This run uses the IHP SG13G2 PDK with a modified .lib file. The gates' delay, capacitance and power values were changed, so the results differ from those of the original IHP SG13G2. The other PDK files (.lef, .gds, wire RC) are unchanged.

===== src/rtl/instr_sequencer.sv =====
// Byte-serial instruction sequencer: fetches opcode bytes over a req/ack memory
// handshake and drives single-cycle ALU/register strobes, with JMP/JZ/HALT control ops.
module instr_sequencer (
  input  logic       clk,
  input  logic       rstN,
  input  logic [7:0] memVal,
  input  logic       memAck,
  input  logic       aluZero,
  output logic [7:0] memAddr,
  output logic       memReq,
  output logic [3:0] aluSel,
  output logic [2:0] rInSel,
  output logic [2:0] rOutSel,
  output logic       rInEn,
  output logic       rOutEn,
  output logic       genConst,
  output logic       halted
);

  localparam logic [2:0] IDLE  = 3'd0;
  localparam logic [2:0] FETCH = 3'd1;
  localparam logic [2:0] EXEC  = 3'd2;
  localparam logic [2:0] OPND  = 3'd3;
  localparam logic [2:0] HALT  = 3'd4;

  localparam logic [7:0] OP_HALT = 8'hF1;
  localparam logic [7:0] OP_JMP  = 8'hF2;
  localparam logic [7:0] OP_JZ   = 8'hF3;

  logic [2:0] state;
  logic [7:0] pc;
  logic [7:0] ir;
  logic       isExec;

  // ir latches every fetched byte so OPND can tell JMP from JZ.
  always_ff @(posedge clk or negedge rstN) begin
    if (!rstN) begin
      state <= IDLE;
      pc    <= 8'h00;
      ir    <= 8'h00;
    end else begin
      case (state)
        IDLE:  state <= FETCH;
        FETCH: if (memAck) begin
          ir <= memVal;
          pc <= pc + 8'h01;
          if (memVal[7:4] != 4'hF)                         state <= EXEC;
          else if (memVal == OP_HALT)                      state <= HALT;
          else if (memVal == OP_JMP || memVal == OP_JZ)    state <= OPND;
          else                                             state <= FETCH;
        end
        EXEC:  state <= FETCH;
        OPND:  if (memAck) begin
          pc    <= (ir == OP_JMP || aluZero) ? memVal : pc + 8'h01;
          state <= FETCH;
        end
        HALT:  state <= HALT;
        default: state <= IDLE;
      endcase
    end
  end

  assign isExec   = (state == EXEC);
  assign memReq   = (state == FETCH) || (state == OPND);
  assign memAddr  = pc;
  assign halted   = (state == HALT);
  assign aluSel   = isExec ? ir[7:4] : 4'h0;
  assign rInSel   = 3'b000;
  assign rOutSel  = isExec ? ir[2:0] : 3'b000;
  assign rInEn    = isExec;
  assign rOutEn   = isExec & ~ir[3];
  assign genConst = isExec &  ir[3];

endmodule


===== config.mk =====
export PLATFORM = ihp-sg13g2
export DESIGN_NAME = instr_sequencer
export DESIGN_NICKNAME = d
export VERILOG_FILES = /design/src/rtl/instr_sequencer.sv
export SDC_FILE = /design/constraint.sdc
export NUM_CORES = 1
export LEC_CHECK = 0
export BUFFER_PORTS_ARGS = -buffer_cell sg13g2_buf_2
export CORE_MARGIN = 24
export CORE_UTILIZATION = 50
export DETAILED_ROUTE_END_ITERATION = 10
export LIB_FILES = /design/modified/sg13g2_stdcell_typ_1p20V_25C.lib
export PLACE_DENSITY_LB_ADDON = 0.3
export SLEW_MARGIN = 5
export SYNTH_ARGS = -nofsm -noshare
export SYNTH_HDL_FRONTEND = slang
export SYNTH_SLANG_ARGS = --single-unit

===== constraint.sdc =====
create_clock -name clk -period 3.58 [get_ports clk]
set_clock_uncertainty 0.2 [all_clocks]
set_input_delay 0.179 -clock clk [delete_from_list [all_inputs] [get_ports clk]]
set_output_delay 0.179 -clock clk [all_outputs]
set_load 0.02 [all_outputs]

===== ihp-sg13g2_excerpts/config.mk =====
# From ihp-sg13g2/config.mk (excerpt)
# A value set with ?= is a default, which the design's own settings replace.
export DONT_USE_CELLS += \
sg13g2_lgcp_1 \
sg13g2_sighold \
sg13g2_slgcp_1 \
sg13g2_dfrbp_2
export IO_PLACER_V ?= Metal2
export IO_PLACER_H ?= Metal3
export CORE_MARGIN ?= 17.5
export PLACE_DENSITY ?= 0.65
export MIN_ROUTING_LAYER    ?= Metal2
export MAX_ROUTING_LAYER    ?= Metal5

===== ihp-sg13g2_excerpts/tech.lef =====
# From ihp-sg13g2/lef/sg13g2_tech.lef (excerpt)
LAYER Metal2
  TYPE ROUTING ;
  DIRECTION VERTICAL ;
  PITCH 0.48 ;
  WIDTH 0.20 ;
END Metal2
LAYER Metal3
  TYPE ROUTING ;
  DIRECTION HORIZONTAL ;
  PITCH 0.42 ;
  WIDTH 0.20 ;
END Metal3
LAYER Metal4
  TYPE ROUTING ;
  DIRECTION VERTICAL ;
  PITCH 0.48 ;
  WIDTH 0.20 ;
END Metal4
LAYER Metal5
  TYPE ROUTING ;
  DIRECTION HORIZONTAL ;
  PITCH 0.42 ;
  WIDTH 0.20 ;
END Metal5
# From ihp-sg13g2/lef/sg13g2_stdcell.lef (excerpt)
SITE CoreSite
  CLASS CORE ;
  SIZE 0.48 BY 3.78 ;
END CoreSite

===== ihp-sg13g2_excerpts/setRC.tcl =====
# From ihp-sg13g2/setRC.tcl (excerpt)
# Resistance in kohm and capacitance in pF, per um of wire. Final timing uses extracted values instead.
set_layer_rc -layer Metal2 -resistance 2.53519E-03 -capacitance 1.69121E-04
set_layer_rc -layer Metal3 -resistance 1.54329E-03 -capacitance 1.82832E-04
set_layer_rc -layer Metal4 -resistance 6.31424E-04 -capacitance 1.66454E-04
set_layer_rc -layer Metal5 -resistance 6.84051E-04 -capacitance 8.57431E-05
set_wire_rc -signal -resistance 2.07259E-03 -capacitance 1.73072E-04
set_wire_rc -clock -resistance 2.48603E-03 -capacitance 1.44812E-04

===== ihp-sg13g2_excerpts/modified/cells.lib =====
/* Modified .lib (not the original IHP SG13G2 values) */
/* Excerpt of the modified library that the flow read. Cells: for some kinds of gate, the type with
   the most total area after synthesis (run 1). Some cells of the worst setup path after synthesis
   (run 1) are included. Delay tables are given for some arcs of that path, cut to the rows and
   columns near its slews and loads. Further tables are examples, with their first few index points
   only. Everything else is left out. */
/* /design/modified/sg13g2_stdcell_typ_1p20V_25C.lib (modified) */
library (sg13g2_stdcell_typ_1p20V_25C) {
  delay_model : table_lookup;
  capacitive_load_unit (1,pf);
  leakage_power_unit : "1pW";
  time_unit : "1ns";
  voltage_unit : "1V";
  nom_voltage : 1.2;
  power_lut_template (POWER_7x7ds1) {
    variable_1 : input_transition_time;
    variable_2 : total_output_net_capacitance;
  }
  lu_table_template (TIMING_DELAY_7x7ds1) {
    variable_1 : input_net_transition;
    variable_2 : total_output_net_capacitance;
  }
  power_lut_template (passive_POWER_7x1ds1) {
    variable_1 : input_transition_time;
  }
  cell (sg13g2_a22oi_1) {
    area : 10.8486;
    cell_leakage_power : 129.144;
    pin (Y) {
      direction : "output";
      function : "!((A1*A2)+(B1*B2))";
      timing () {
        related_pin : "A1";
        timing_sense : negative_unate;
        timing_type : combinational;
        cell_rise (TIMING_DELAY_7x7ds1) {
          index_1 ("0.0186, 0.0966");
          index_2 ("0.001, 0.0234, 0.039");
          values ( \
            "0.0913873, 0.313579, 0.466002", \
            "0.138627, 0.369867, 0.52292" \
          );
        }
      }
    }
    pin (A1) {
      direction : "input";
      capacitance : 0.00254496;
    }
    pin (A2) {
      direction : "input";
      capacitance : 0.00253847;
    }
    pin (B1) {
      direction : "input";
      capacitance : 0.00249105;
    }
    pin (B2) {
      direction : "input";
      capacitance : 0.00247262;
    }
  }
  cell (sg13g2_and2_1) {
    area : 9.072;
    cell_leakage_power : 132.106;
    pin (X) {
      direction : "output";
      function : "(A*B)";
      internal_power () {
        related_pin : "B";
        rise_power (POWER_7x7ds1) {
          index_1 ("0.0186, 0.0966");
          index_2 ("0.001, 0.0234");
          values ( \
            "0.00794628, 0.00835555", \
            "0.00769558, 0.00806195" \
          );
        }
      }
    }
    pin (A) {
      direction : "input";
      capacitance : 0.00289852;
    }
    pin (B) {
      direction : "input";
      capacitance : 0.00289118;
    }
  }
  cell (sg13g2_and3_2) {
    area : 12.7008;
    pin (X) {
      direction : "output";
      function : "(A*B*C)";
      timing () {
        related_pin : "C";
        timing_sense : positive_unate;
        timing_type : combinational;
        cell_rise (TIMING_DELAY_7x7ds1) {
          index_1 ("0.0966, 0.174");
          index_2 ("0.001, 0.0468, 0.078");
          values ( \
            "0.257355, 0.405405, 0.481015", \
            "0.295341, 0.445454, 0.521199" \
          );
        }
      }
    }
    pin (A) {
      direction : "input";
      capacitance : 0.00291208;
    }
    pin (B) {
      direction : "input";
      capacitance : 0.00287731;
    }
    pin (C) {
      direction : "input";
      capacitance : 0.00288174;
    }
  }
  cell (sg13g2_and4_1) {
    area : 14.5152;
    pin (X) {
      direction : "output";
      function : "(A*B*C*D)";
      timing () {
        related_pin : "C";
        timing_sense : positive_unate;
        timing_type : combinational;
        cell_rise (TIMING_DELAY_7x7ds1) {
          index_1 ("0.0186, 0.0966, 0.174, 0.3294");
          index_2 ("0.001, 0.0234, 0.039");
          values ( \
            "0.225224, 0.363361, 0.43826", \
            "0.272215, 0.410832, 0.48626", \
            "0.308031, 0.448554, 0.524186", \
            "0.364421, 0.510186, 0.586405" \
          );
        }
      }
    }
    pin (A) {
      direction : "input";
      capacitance : 0.00270154;
    }
    pin (B) {
      direction : "input";
      capacitance : 0.0028452;
    }
    pin (C) {
      direction : "input";
      capacitance : 0.00283996;
    }
    pin (D) {
      direction : "input";
      capacitance : 0.00284903;
    }
  }
  cell (sg13g2_buf_1) {
    area : 7.2576;
    cell_leakage_power : 126.865;
    pin (X) {
      direction : "output";
      function : "A";
      timing () {
        related_pin : "A";
        timing_sense : positive_unate;
        timing_type : combinational;
        cell_rise (TIMING_DELAY_7x7ds1) {
          index_1 ("0.0186, 0.0966, 0.174");
          index_2 ("0.001, 0.0234, 0.039");
          values ( \
            "0.05318, 0.123387, 0.170013", \
            "0.0887825, 0.159674, 0.206376", \
            "0.111053, 0.182734, 0.229347" \
          );
        }
      }
    }
    pin (A) {
      direction : "input";
      capacitance : 0.00212759;
    }
  }
  cell (sg13g2_dfrbpq_1) {
    area : 48.9888;
    cell_leakage_power : 781.089;
    pin (Q) {
      direction : "output";
      function : "IQ";
      timing () {
        related_pin : "CLK";
        timing_sense : non_unate;
        timing_type : rising_edge;
        cell_rise (TIMING_DELAY_7x7ds1) {
          index_1 ("0.0186, 0.0966, 0.174");
          index_2 ("0.0234, 0.039");
          values ( \
            "0.268083, 0.320495", \
            "0.314239, 0.366792", \
            "0.345152, 0.397692" \
          );
        }
      }
    }
    pin (CLK) {
      direction : "input";
      capacitance : 0.00254811;
      internal_power () {
        rise_power (passive_POWER_7x1ds1) {
          index_1 ("0.0186, 0.0966, 0.174");
          values ( \
            "0.0141399, 0.0136454, 0.0136792" \
          );
        }
      }
    }
    pin (D) {
      direction : "input";
      capacitance : 0.00130605;
    }
    pin (RESET_B) {
      direction : "input";
      capacitance : 0.00467973;
    }
    ff (IQ,IQN) {
      clear : "RESET_B'";
      clocked_on : "CLK";
      next_state : "D";
    }
  }
  cell (sg13g2_inv_1) {
    area : 5.4432;
    cell_leakage_power : 69.9336;
    pin (Y) {
      direction : "output";
      function : "!(A)";
      timing () {
        related_pin : "A";
        timing_sense : negative_unate;
        timing_type : combinational;
        cell_rise (TIMING_DELAY_7x7ds1) {
          index_1 ("0.0186, 0.0966, 0.174");
          index_2 ("0.001, 0.0234");
          values ( \
            "0.0259115, 0.10697", \
            "0.0501901, 0.160498", \
            "0.0623187, 0.202898" \
          );
        }
      }
    }
    pin (A) {
      direction : "input";
      capacitance : 0.00349829;
    }
  }
  cell (sg13g2_mux2_1) {
    area : 18.144;
    cell_leakage_power : 283.29;
    pin (X) {
      direction : "output";
      function : "(!S*A0)+(S*A1)";
      timing () {
        related_pin : "A0";
        timing_sense : positive_unate;
        timing_type : combinational;
        cell_rise (TIMING_DELAY_7x7ds1) {
          index_1 ("0.0186, 0.0966");
          index_2 ("0.001, 0.0234, 0.039");
          values ( \
            "0.0902045, 0.170837, 0.221519", \
            "0.130753, 0.211765, 0.262558" \
          );
        }
      }
      internal_power () {
        related_pin : "S";
        rise_power (POWER_7x7ds1) {
          index_1 ("0.0186, 0.0966, 0.174");
          index_2 ("0.001, 0.0234, 0.039");
          values ( \
            "0.00943984, 0.00983566, 0.00986426", \
            "0.00934485, 0.0097206, 0.00978134", \
            "0.0093124, 0.00961452, 0.00967858" \
          );
        }
      }
    }
    pin (A0) {
      direction : "input";
      capacitance : 0.00264152;
    }
    pin (A1) {
      direction : "input";
      capacitance : 0.00274038;
    }
    pin (S) {
      direction : "input";
      capacitance : 0.00479779;
    }
  }
  cell (sg13g2_nand2_1) {
    area : 7.2576;
    pin (Y) {
      direction : "output";
      function : "!(A*B)";
      timing () {
        related_pin : "B";
        timing_sense : negative_unate;
        timing_type : combinational;
        cell_fall (TIMING_DELAY_7x7ds1) {
          index_1 ("0.0186, 0.0966, 0.174");
          index_2 ("0.001, 0.0234");
          values ( \
            "0.0522407, 0.190981", \
            "0.0889447, 0.245939", \
            "0.110217, 0.292575" \
          );
        }
      }
    }
    pin (A) {
      direction : "input";
      capacitance : 0.0024819;
    }
    pin (B) {
      direction : "input";
      capacitance : 0.00256118;
    }
  }
  cell (sg13g2_nand3_1) {
    area : 9.072;
    cell_leakage_power : 94.1596;
    pin (Y) {
      direction : "output";
      function : "!(A*B*C)";
    }
    pin (A) {
      direction : "input";
      capacitance : 0.0024766;
    }
    pin (B) {
      direction : "input";
      capacitance : 0.00258816;
    }
    pin (C) {
      direction : "input";
      capacitance : 0.00256209;
    }
  }
  cell (sg13g2_nand4_1) {
    area : 10.8864;
    pin (Y) {
      direction : "output";
      function : "!(A*B*C*D)";
      timing () {
        related_pin : "B";
        timing_sense : negative_unate;
        timing_type : combinational;
        cell_rise (TIMING_DELAY_7x7ds1) {
          index_1 ("0.0186, 0.0966");
          index_2 ("0.001, 0.0234");
          values ( \
            "0.0465527, 0.141038", \
            "0.0892316, 0.205876" \
          );
        }
      }
    }
    pin (A) {
      direction : "input";
      capacitance : 0.00246909;
    }
    pin (B) {
      direction : "input";
      capacitance : 0.00258889;
    }
    pin (C) {
      direction : "input";
      capacitance : 0.002605;
    }
    pin (D) {
      direction : "input";
      capacitance : 0.00257943;
    }
  }
  cell (sg13g2_nor2_1) {
    area : 7.2576;
    cell_leakage_power : 114.434;
    pin (Y) {
      direction : "output";
      function : "!(A+B)";
      timing () {
        related_pin : "A";
        timing_sense : negative_unate;
        timing_type : combinational;
        cell_rise (TIMING_DELAY_7x7ds1) {
          index_1 ("0.0186, 0.0966, 0.174");
          index_2 ("0.001, 0.0234");
          values ( \
            "0.0461427, 0.190209", \
            "0.0721717, 0.224444", \
            "0.0863148, 0.254316" \
          );
        }
      }
    }
    pin (A) {
      direction : "input";
      capacitance : 0.00310149;
    }
    pin (B) {
      direction : "input";
      capacitance : 0.00297744;
    }
  }
  cell (sg13g2_o21ai_1) {
    area : 9.072;
    cell_leakage_power : 138.038;
    pin (Y) {
      direction : "output";
      function : "!((A1+A2)*B1)";
      timing () {
        related_pin : "A1";
        timing_sense : negative_unate;
        timing_type : combinational;
        cell_rise (TIMING_DELAY_7x7ds1) {
          index_1 ("0.0186, 0.0966");
          index_2 ("0.001, 0.0234");
          values ( \
            "0.117641, 0.393584", \
            "0.167813, 0.450616" \
          );
        }
      }
    }
    pin (A1) {
      direction : "input";
      capacitance : 0.00300068;
    }
    pin (A2) {
      direction : "input";
      capacitance : 0.00297313;
    }
    pin (B1) {
      direction : "input";
      capacitance : 0.00285657;
    }
  }
  cell (sg13g2_or4_1) {
    area : 14.5152;
    cell_leakage_power : 111.698;
    pin (X) {
      direction : "output";
      function : "(A+B+C+D)";
      timing () {
        related_pin : "D";
        timing_sense : positive_unate;
        timing_type : combinational;
        cell_fall (TIMING_DELAY_7x7ds1) {
          index_1 ("0.0186, 0.0966, 0.174");
          index_2 ("0.001, 0.0234");
          values ( \
            "0.164639, 0.266104", \
            "0.194894, 0.296773", \
            "0.222941, 0.325287" \
          );
        }
      }
    }
    pin (A) {
      direction : "input";
      capacitance : 0.00222555;
    }
    pin (B) {
      direction : "input";
      capacitance : 0.00214755;
    }
    pin (C) {
      direction : "input";
      capacitance : 0.00211938;
    }
    pin (D) {
      direction : "input";
      capacitance : 0.00204877;
    }
  }
  cell (sg13g2_tielo) {
    area : 7.2576;
    cell_leakage_power : 87.929;
    pin (L_LO) {
      direction : "output";
      function : "0";
    }
  }
}

The following results are with the modified .lib, not the original.
# Use of the excerpt's cells after synthesis (run 1)

Cells by type:

| cell             | number | area (sq um) |
|---|---|---|
| dfrbpq_1         | 19     | 930.8 |
| mux2_1           | 13     | 235.9 |
| and2_1           | 12     | 108.9 |
| o21ai_1          | 7      | 63.5 |
| inv_1            | 10     | 54.4 |
| nor2_1           | 7      | 50.8 |
| nand3_1          | 5      | 45.4 |
| nand4_1          | 4      | 43.5 |
| a22oi_1          | 4      | 43.4 |
| buf_1            | 4      | 29.0 |
| or4_1            | 2      | 29.0 |
| nand2_1          | 3      | 21.8 |
| and4_1           | 1      | 14.5 |
| and3_2           | 1      | 12.7 |
| tielo            | 1      | 7.3 |
| other types (12) | 26     | 268.5 |
| total            | 119    | 1,959.4 |

# Cell delays on the worst setup path before layout (run 1)

OpenSTA, ideal clock, no wires.

Path kind: reg2reg
Launch clock arrival: 0.0000 ns

Arcs:

| cell     | pins     | edges        | input slew (ns) | fanout | output load (pF) | arc delay (ns) |
|---|---|---|---|---|---|---|
| dfrbpq_1 | CLK -> Q | rise -> rise | 0.0000          | 5      | 0.0319           | 0.2857 |
| and4_1   | C -> X   | rise -> rise | 0.1661          | 4      | 0.0118           | 0.3722 |
| and3_2   | C -> X   | rise -> rise | 0.1243          | 4      | 0.0101           | 0.3004 |
| nand2_1  | B -> Y   | rise -> fall | 0.0840          | 2      | 0.0044           | 0.1065 |
| or4_1    | D -> X   | fall -> fall | 0.0926          | 1      | 0.0025           | 0.2002 |
| nand4_1  | B -> Y   | fall -> rise | 0.0488          | 1      | 0.0013           | 0.0644 |

Arrival time: 1.3294 ns
Required time: 3.2217 ns
Path slack: 1.8923 ns

The following results are with the modified .lib, not the original.
==> out/results.ini, run 1 <==
[cts]
cts_buffers=5
cts_setup_buffers=0
cts_tree=done
cts.sinks=19
htreeDepth=2
clk_latency_ps=210
clk_pin_slew_ps=70
cts.path.max_buffers=2
cts_root_buf=buf_2

[power_and_ir_drop]
ir_worst_vdd_v=0.001938
power.density_nw_per_um2=343.0
p_leak_nw=126.2

[floorplanning]
die_h_um=110.6
core_area_um2=3538
dieArea_um2=12230
nWellTaps=0
std_cell_rows=15
die_x_um=110.6
io_pins=35
start_util_pct=55.38

[logic_synthesis]
syn-cell-area_um2=1960
yosysWarnings=1
syn_avg_cell_area_um2=16.47
synth_cell_type_count=27
synth_seq_cells=19
syn_inst=119
synth_seq_area_share_pct=47.50

[global_route]
busiest_layer=Metal2
grt_max_degree=9
grt_first_pass_wirelength_um=6602
grt_pass1_vias=987
metal2_usage_pct=12.33
antenna_found_initial=0
grt_util_metal3_pct=8.416
use_metal4_pct=0
grt.overflow.total=0
grt_usage_pct=5.076

[setup_path]
cp_num_buf_inv=1
path_cells=nand4_1, or4_1, a21o_1, buf_1, mux2_1, a22oi_1
crit_family=simple AND/OR/NAND/NOR gates
criticalPathCategory=reg -> reg
arrival_ps=1740
critical-path-max-stage-delay_ps=270
cp-end-kind=register
crit_path_start_kind=register
worstPathRequired_ps=3400
crit_fanout=8
cp_slowest_cell=or4_1

[cells_and_area]
fillCellCount=188
fin_nets=172
layout_commonest_cell=buf_2
antenna_cells=0
area_delta_synth_final_pct=17.96
mostFrequentLayoutCells=buf_2, dfrbpq_1, mux2_1
fin_cells=159
drive_gt1_share_pct=28.30

[route]
drtIter0Drc=95
drt-total-wl_um=4265
drc_errors=0
vias=956
antenna_left=0
vias_per_cell=6.013
drt-pass1-iter-count=4
routedWlPerCell_um=26.82

[placed_design]
place_inst=152
dpl.hpwl_um=3488
portBuffers=31
gp_congestion=0.5386

[timing]
finalSetupTns_ps=0
fmax_mhz=520.8
period_needed_ps=1920
rsz0062_at_grt=false
tightest_slew_ps=271.9
hold_viol_final=0
final_max_slew_viol_count=0
slew_headroom_pct=89.16
fin_crit_sh_pct=53.64
drv_fanout=0
setup_viol_count_final=0

[worst_hold_path]
hold_class=in -> reg

[outcome]
outcome=complete, no violations

[run]
cap_violations=0

-- registers in the layout, summed over array words and instances, names as in the netlist --
| name | flops |
|---|---|
| ir | 8 |
| memAddr | 8 |
| state | 3 |
-- timing repair --
| item | 4_1_cts | 5_1_grt |
|---|---|---|
| gates resized for setup | 0 | 0 |
| hold endpoints to repair | 1 | 0 |
| hold buffers | 1 | 0 |
-- through the flow --
stage          worst slack, ps  utilization (%)  area, um2  total power [W]  hold slack [ps]
6_report                  1660            65.33       2312        0.0007928            10.43
5_1_grt                   1451            65.33       2312        0.0008310            1.083
4_1_cts                   1654            65.33       2312        0.0007949            11.03
3_5_place_dp              1656            63.33       2241        0.0007204            179.3
3_3_place_gp              1857            63.33       2241        0.0007098            173.4
2_1_floorplan             1892                -       1974        0.0006469            96.38
-- cell usage after synthesis --
| cell type | number | share of area [%] |
|---|---|---|
| tielo | 1 | 0.37 |
| a21o_1 | 1 | 0.65 |
| nor4_1 | 1 | 0.56 |
| nand2b_1 | 3 | 1.4 |
| and4_1 | 1 | 0.74 |
| a22oi_1 | 4 | 2.2 |
| nand3b_1 | 1 | 0.65 |
| mux2_1 | 13 | 12 |
| and2_1 | 12 | 5.6 |
| inv_2 | 1 | 0.37 |
| a21oi_2 | 1 | 0.74 |
| buf_1 | 4 | 1.5 |
| nor2b_1 | 4 | 1.9 |
| nand2_1 | 3 | 1.1 |
| nor3_1 | 4 | 1.9 |
| dfrbpq_1 | 19 | 48 |
| buf_4 | 2 | 1.5 |
| and3_2 | 1 | 0.65 |
| a21oi_1 | 3 | 1.4 |
| nor2_1 | 7 | 2.6 |
| nand2_2 | 3 | 1.7 |
| o21ai_1 | 7 | 3.2 |
| nand4_1 | 4 | 2.2 |
| nand3_1 | 5 | 2.3 |
| nor2_2 | 2 | 1.1 |
| or4_1 | 2 | 1.5 |
| inv_1 | 10 | 2.8 |
-- cells by family (layout without fill, tap and decap cells) --
group	after synthesis	after routing	share of synthesized area [%]
AOI/OAI and AO/OA	16	16	8.234
buffers and inverters	17	55	6.112
DFF	19	19	47.50
muxes	13	13	12.04
other	1	3	0.3704
and+or+nand+nor	53	53	25.74
-- path summary, 6_finish.rpt --
path / start / endpoint / slack, ps / cells after the start
setup / recovery: ir[7] / memAddr[1] / 1660 / 6
hold / removal: memVal[2] / ir[2] / 10 / 2
setup reg to reg: ir[7] / memAddr[1] / 1660 / 6
hold reg to reg: state[2] / state[0] / 210 / 1
max in group asynchronous: rstN / ir[4] / 2830 / 2
min in group asynchronous: rstN / memAddr[7] / 20 / 1
-- cell type report --
cell class	instances	area [um2]	area share, %
tie cells	3	21.77	0.9419
multi-input cells	82	901.8	39.01
clock buffers	6	54.43	2.355
flip-flops and latches	19	930.8	40.27
repair buffers	38	341.1	14.76
inverters	11	61.69	2.669
-- where the power goes --
part	switching, W	internal [W]	total (W)
logic	0.0000960	0.0000939	0.000190
registers	0.0000420	0.000482	0.000524
clock network	0.0000450	0.0000340	0.0000790
-- per-layer routing --
layer	vias to the layer above	routed length, um
Metal1	500	-
Metal4	0	127
Metal2	429	2101
Metal3	27	2036
Metal5	-	0
Power figures use the tool's default switching activity.
==> inputs of run 2 (changes only) <==
==> constraint.sdc (replaced) <==
create_clock -name clk -period 1.8 [get_ports clk]
set_clock_uncertainty 0.2 [all_clocks]
set_input_delay 0.09 -clock clk [delete_from_list [all_inputs] [get_ports clk]]
set_output_delay 0.09 -clock clk [all_outputs]
set_load 0.02 [all_outputs]
The following results are with the modified .lib, not the original.
==> out/results.ini, run 2 (synthesis results as in run 1) <==
[placed_design]
dpl.hpwl_um=3410
portBuffers=31
preCtsSetupSlack_ps=50.30
gp_congestion=0.5365

[cells_and_area]
final_util_pct=72.05
fillCellCount=173
antenna_cells=0
fin_nets=189
area_delta_synth_final_pct=30.09
layout_commonest_cell=buf_2
mostFrequentLayoutCells=buf_2, dfrbpq_1, mux2_1
drive_gt1_share_pct=29.55

[floorplanning]
std_cell_rows=15
dieArea_um2=12230
die_h_um=110.6
core_area_um2=3538
die_x_um=110.6
start_util_pct=55.38
nWellTaps=0
io_pins=35

[timing]
timing.final.ws_setup_ps=105.0
fmax_mhz=590.0
fin_crit_sh_pct=94.17
tightest_slew_ps=260.9
period_needed_ps=1695
final_max_slew_viol_count=0
drv_fanout=0
rsz0062_at_grt=true
setup_viol_count_final=0
slew_headroom_pct=89.59
hold_viol_final=0

[route]
drt-total-wl_um=4326
drtIter0Drc=79
drt-pass1-iter-count=4
antenna_left=0
routedWlPerCell_um=24.58
vias=995
drc_errors=0
vias_per_cell=5.653

[outcome]
outcome=complete, no violations

[power_and_ir_drop]
power_w=0.001616
ir_worst_vdd_v=0.003280
intPower_w=0.001254
p_leak_nw=108.2
p_comb_share_pct=26.3
power.density_nw_per_um2=634.0
clockPowerShare_pct=9.3
p_seq_share_pct=64.4
switchingPower_w=0.0003623
p_sw_share_pct=22.41

[global_route]
grt_first_pass_wirelength_um=6739
antenna_found_initial=0
grt.overflow.total=0
grt_pass1_vias=1011
grt_max_degree=9
grt_usage_pct=5.068

[setup_path]
criticalPathCategory=reg -> reg
crit_fanout=8
arrival_ps=1510
cp-end-kind=register
crit_path_start_kind=register
worstPathRequired_ps=1620

[cts]
cts.sinks=19
clk_pin_slew_ps=60
htreeDepth=2
cts_root_buf=buf_2
cts.path.max_buffers=2
cts_tree=done
cts_buffers=5
clk_latency_ps=200

[worst_hold_path]
hold_class=in -> reg

[run]
cap_violations=0

-- run 2: cell types whose count changed in the layout (fill, tap and decap cells not counted), sizes merged --
cell | before | now
dlygate4sd3 | 1 | 9
buf | 43 | 52
-- run 2: worst paths after layout --
kind	end	cells past startpoint	slack (ps)	startpoint
max reg2reg	memAddr[3]	6	100	ir[5]
min	state[0]	4	20	memAck
min reg2reg	state[0]	1	200	state[2]
min in group asynchronous	memAddr[6]	2	350	rstN
max	memAddr[3]	6	100	ir[5]
max in group asynchronous	ir[1]	3	730	rstN
-- run 2: through the flow --
stage | hold slack, ps | cells | instance area (um2) | TNS, ps
6_report | 21.57 | 176 | 2549 | 0
3_3_place_gp | 132.5 | 156 | 2272 | 0
4_1_cts | 13.03 | 171 | 2473 | 0
3_5_place_dp | 137.4 | 156 | 2272 | 0
2_1_floorplan | 7.380 | 121 | 1974 | 0
5_1_grt | 21.15 | 176 | 2549 | -110.4
-- run 2: layout make-up --
cell class,instances,area (um2),share of cell area (%)
inverters,11,61.69,2.420
tie cells,3,21.77,0.8541
repair buffers,55,571.5,22.42
multi-input cells,82,901.8,35.37
flip-flops and latches,19,938.0,36.80
clock buffers,6,54.43,2.135
-- run 2: worst max-delay path, cell delays in order, from the launching register on --
cell and delay, ps:
dfrbpq_2 240, nand4_1 160, or4_1 270, a21o_1 250, buf_8 120, mux2_1 140
a22oi_1 140
-- run 2: power groups by stage --
stage / combinational, W / sequential, W / clock, W
floorplan: 0.000217 / 0.00107 / 0
global placement: 0.000390 / 0.00103 / 0
detailed placement: 0.000392 / 0.00105 / 0
CTS: 0.000409 / 0.00103 / 0.000156
global route: 0.000471 / 0.00105 / 0.000174
finish: 0.000424 / 0.00104 / 0.000151
-- run 2: repair_timing --
action / CTS / global route
hold endpoints to repair: 14 / 0
setup buffers: 0 / 5
gates resized for setup: 0 / 7
hold buffers: 9 / 0
setup endpoints to repair: 0 / 9
-- run 2: routing by layer --
metal,GRT usage (%),wire [um],up-vias
Metal4,0,37,0
Metal2,11.94,2233,460
Metal5,0,0,-
Metal1,-,-,531
Metal3,8.680,2055,4
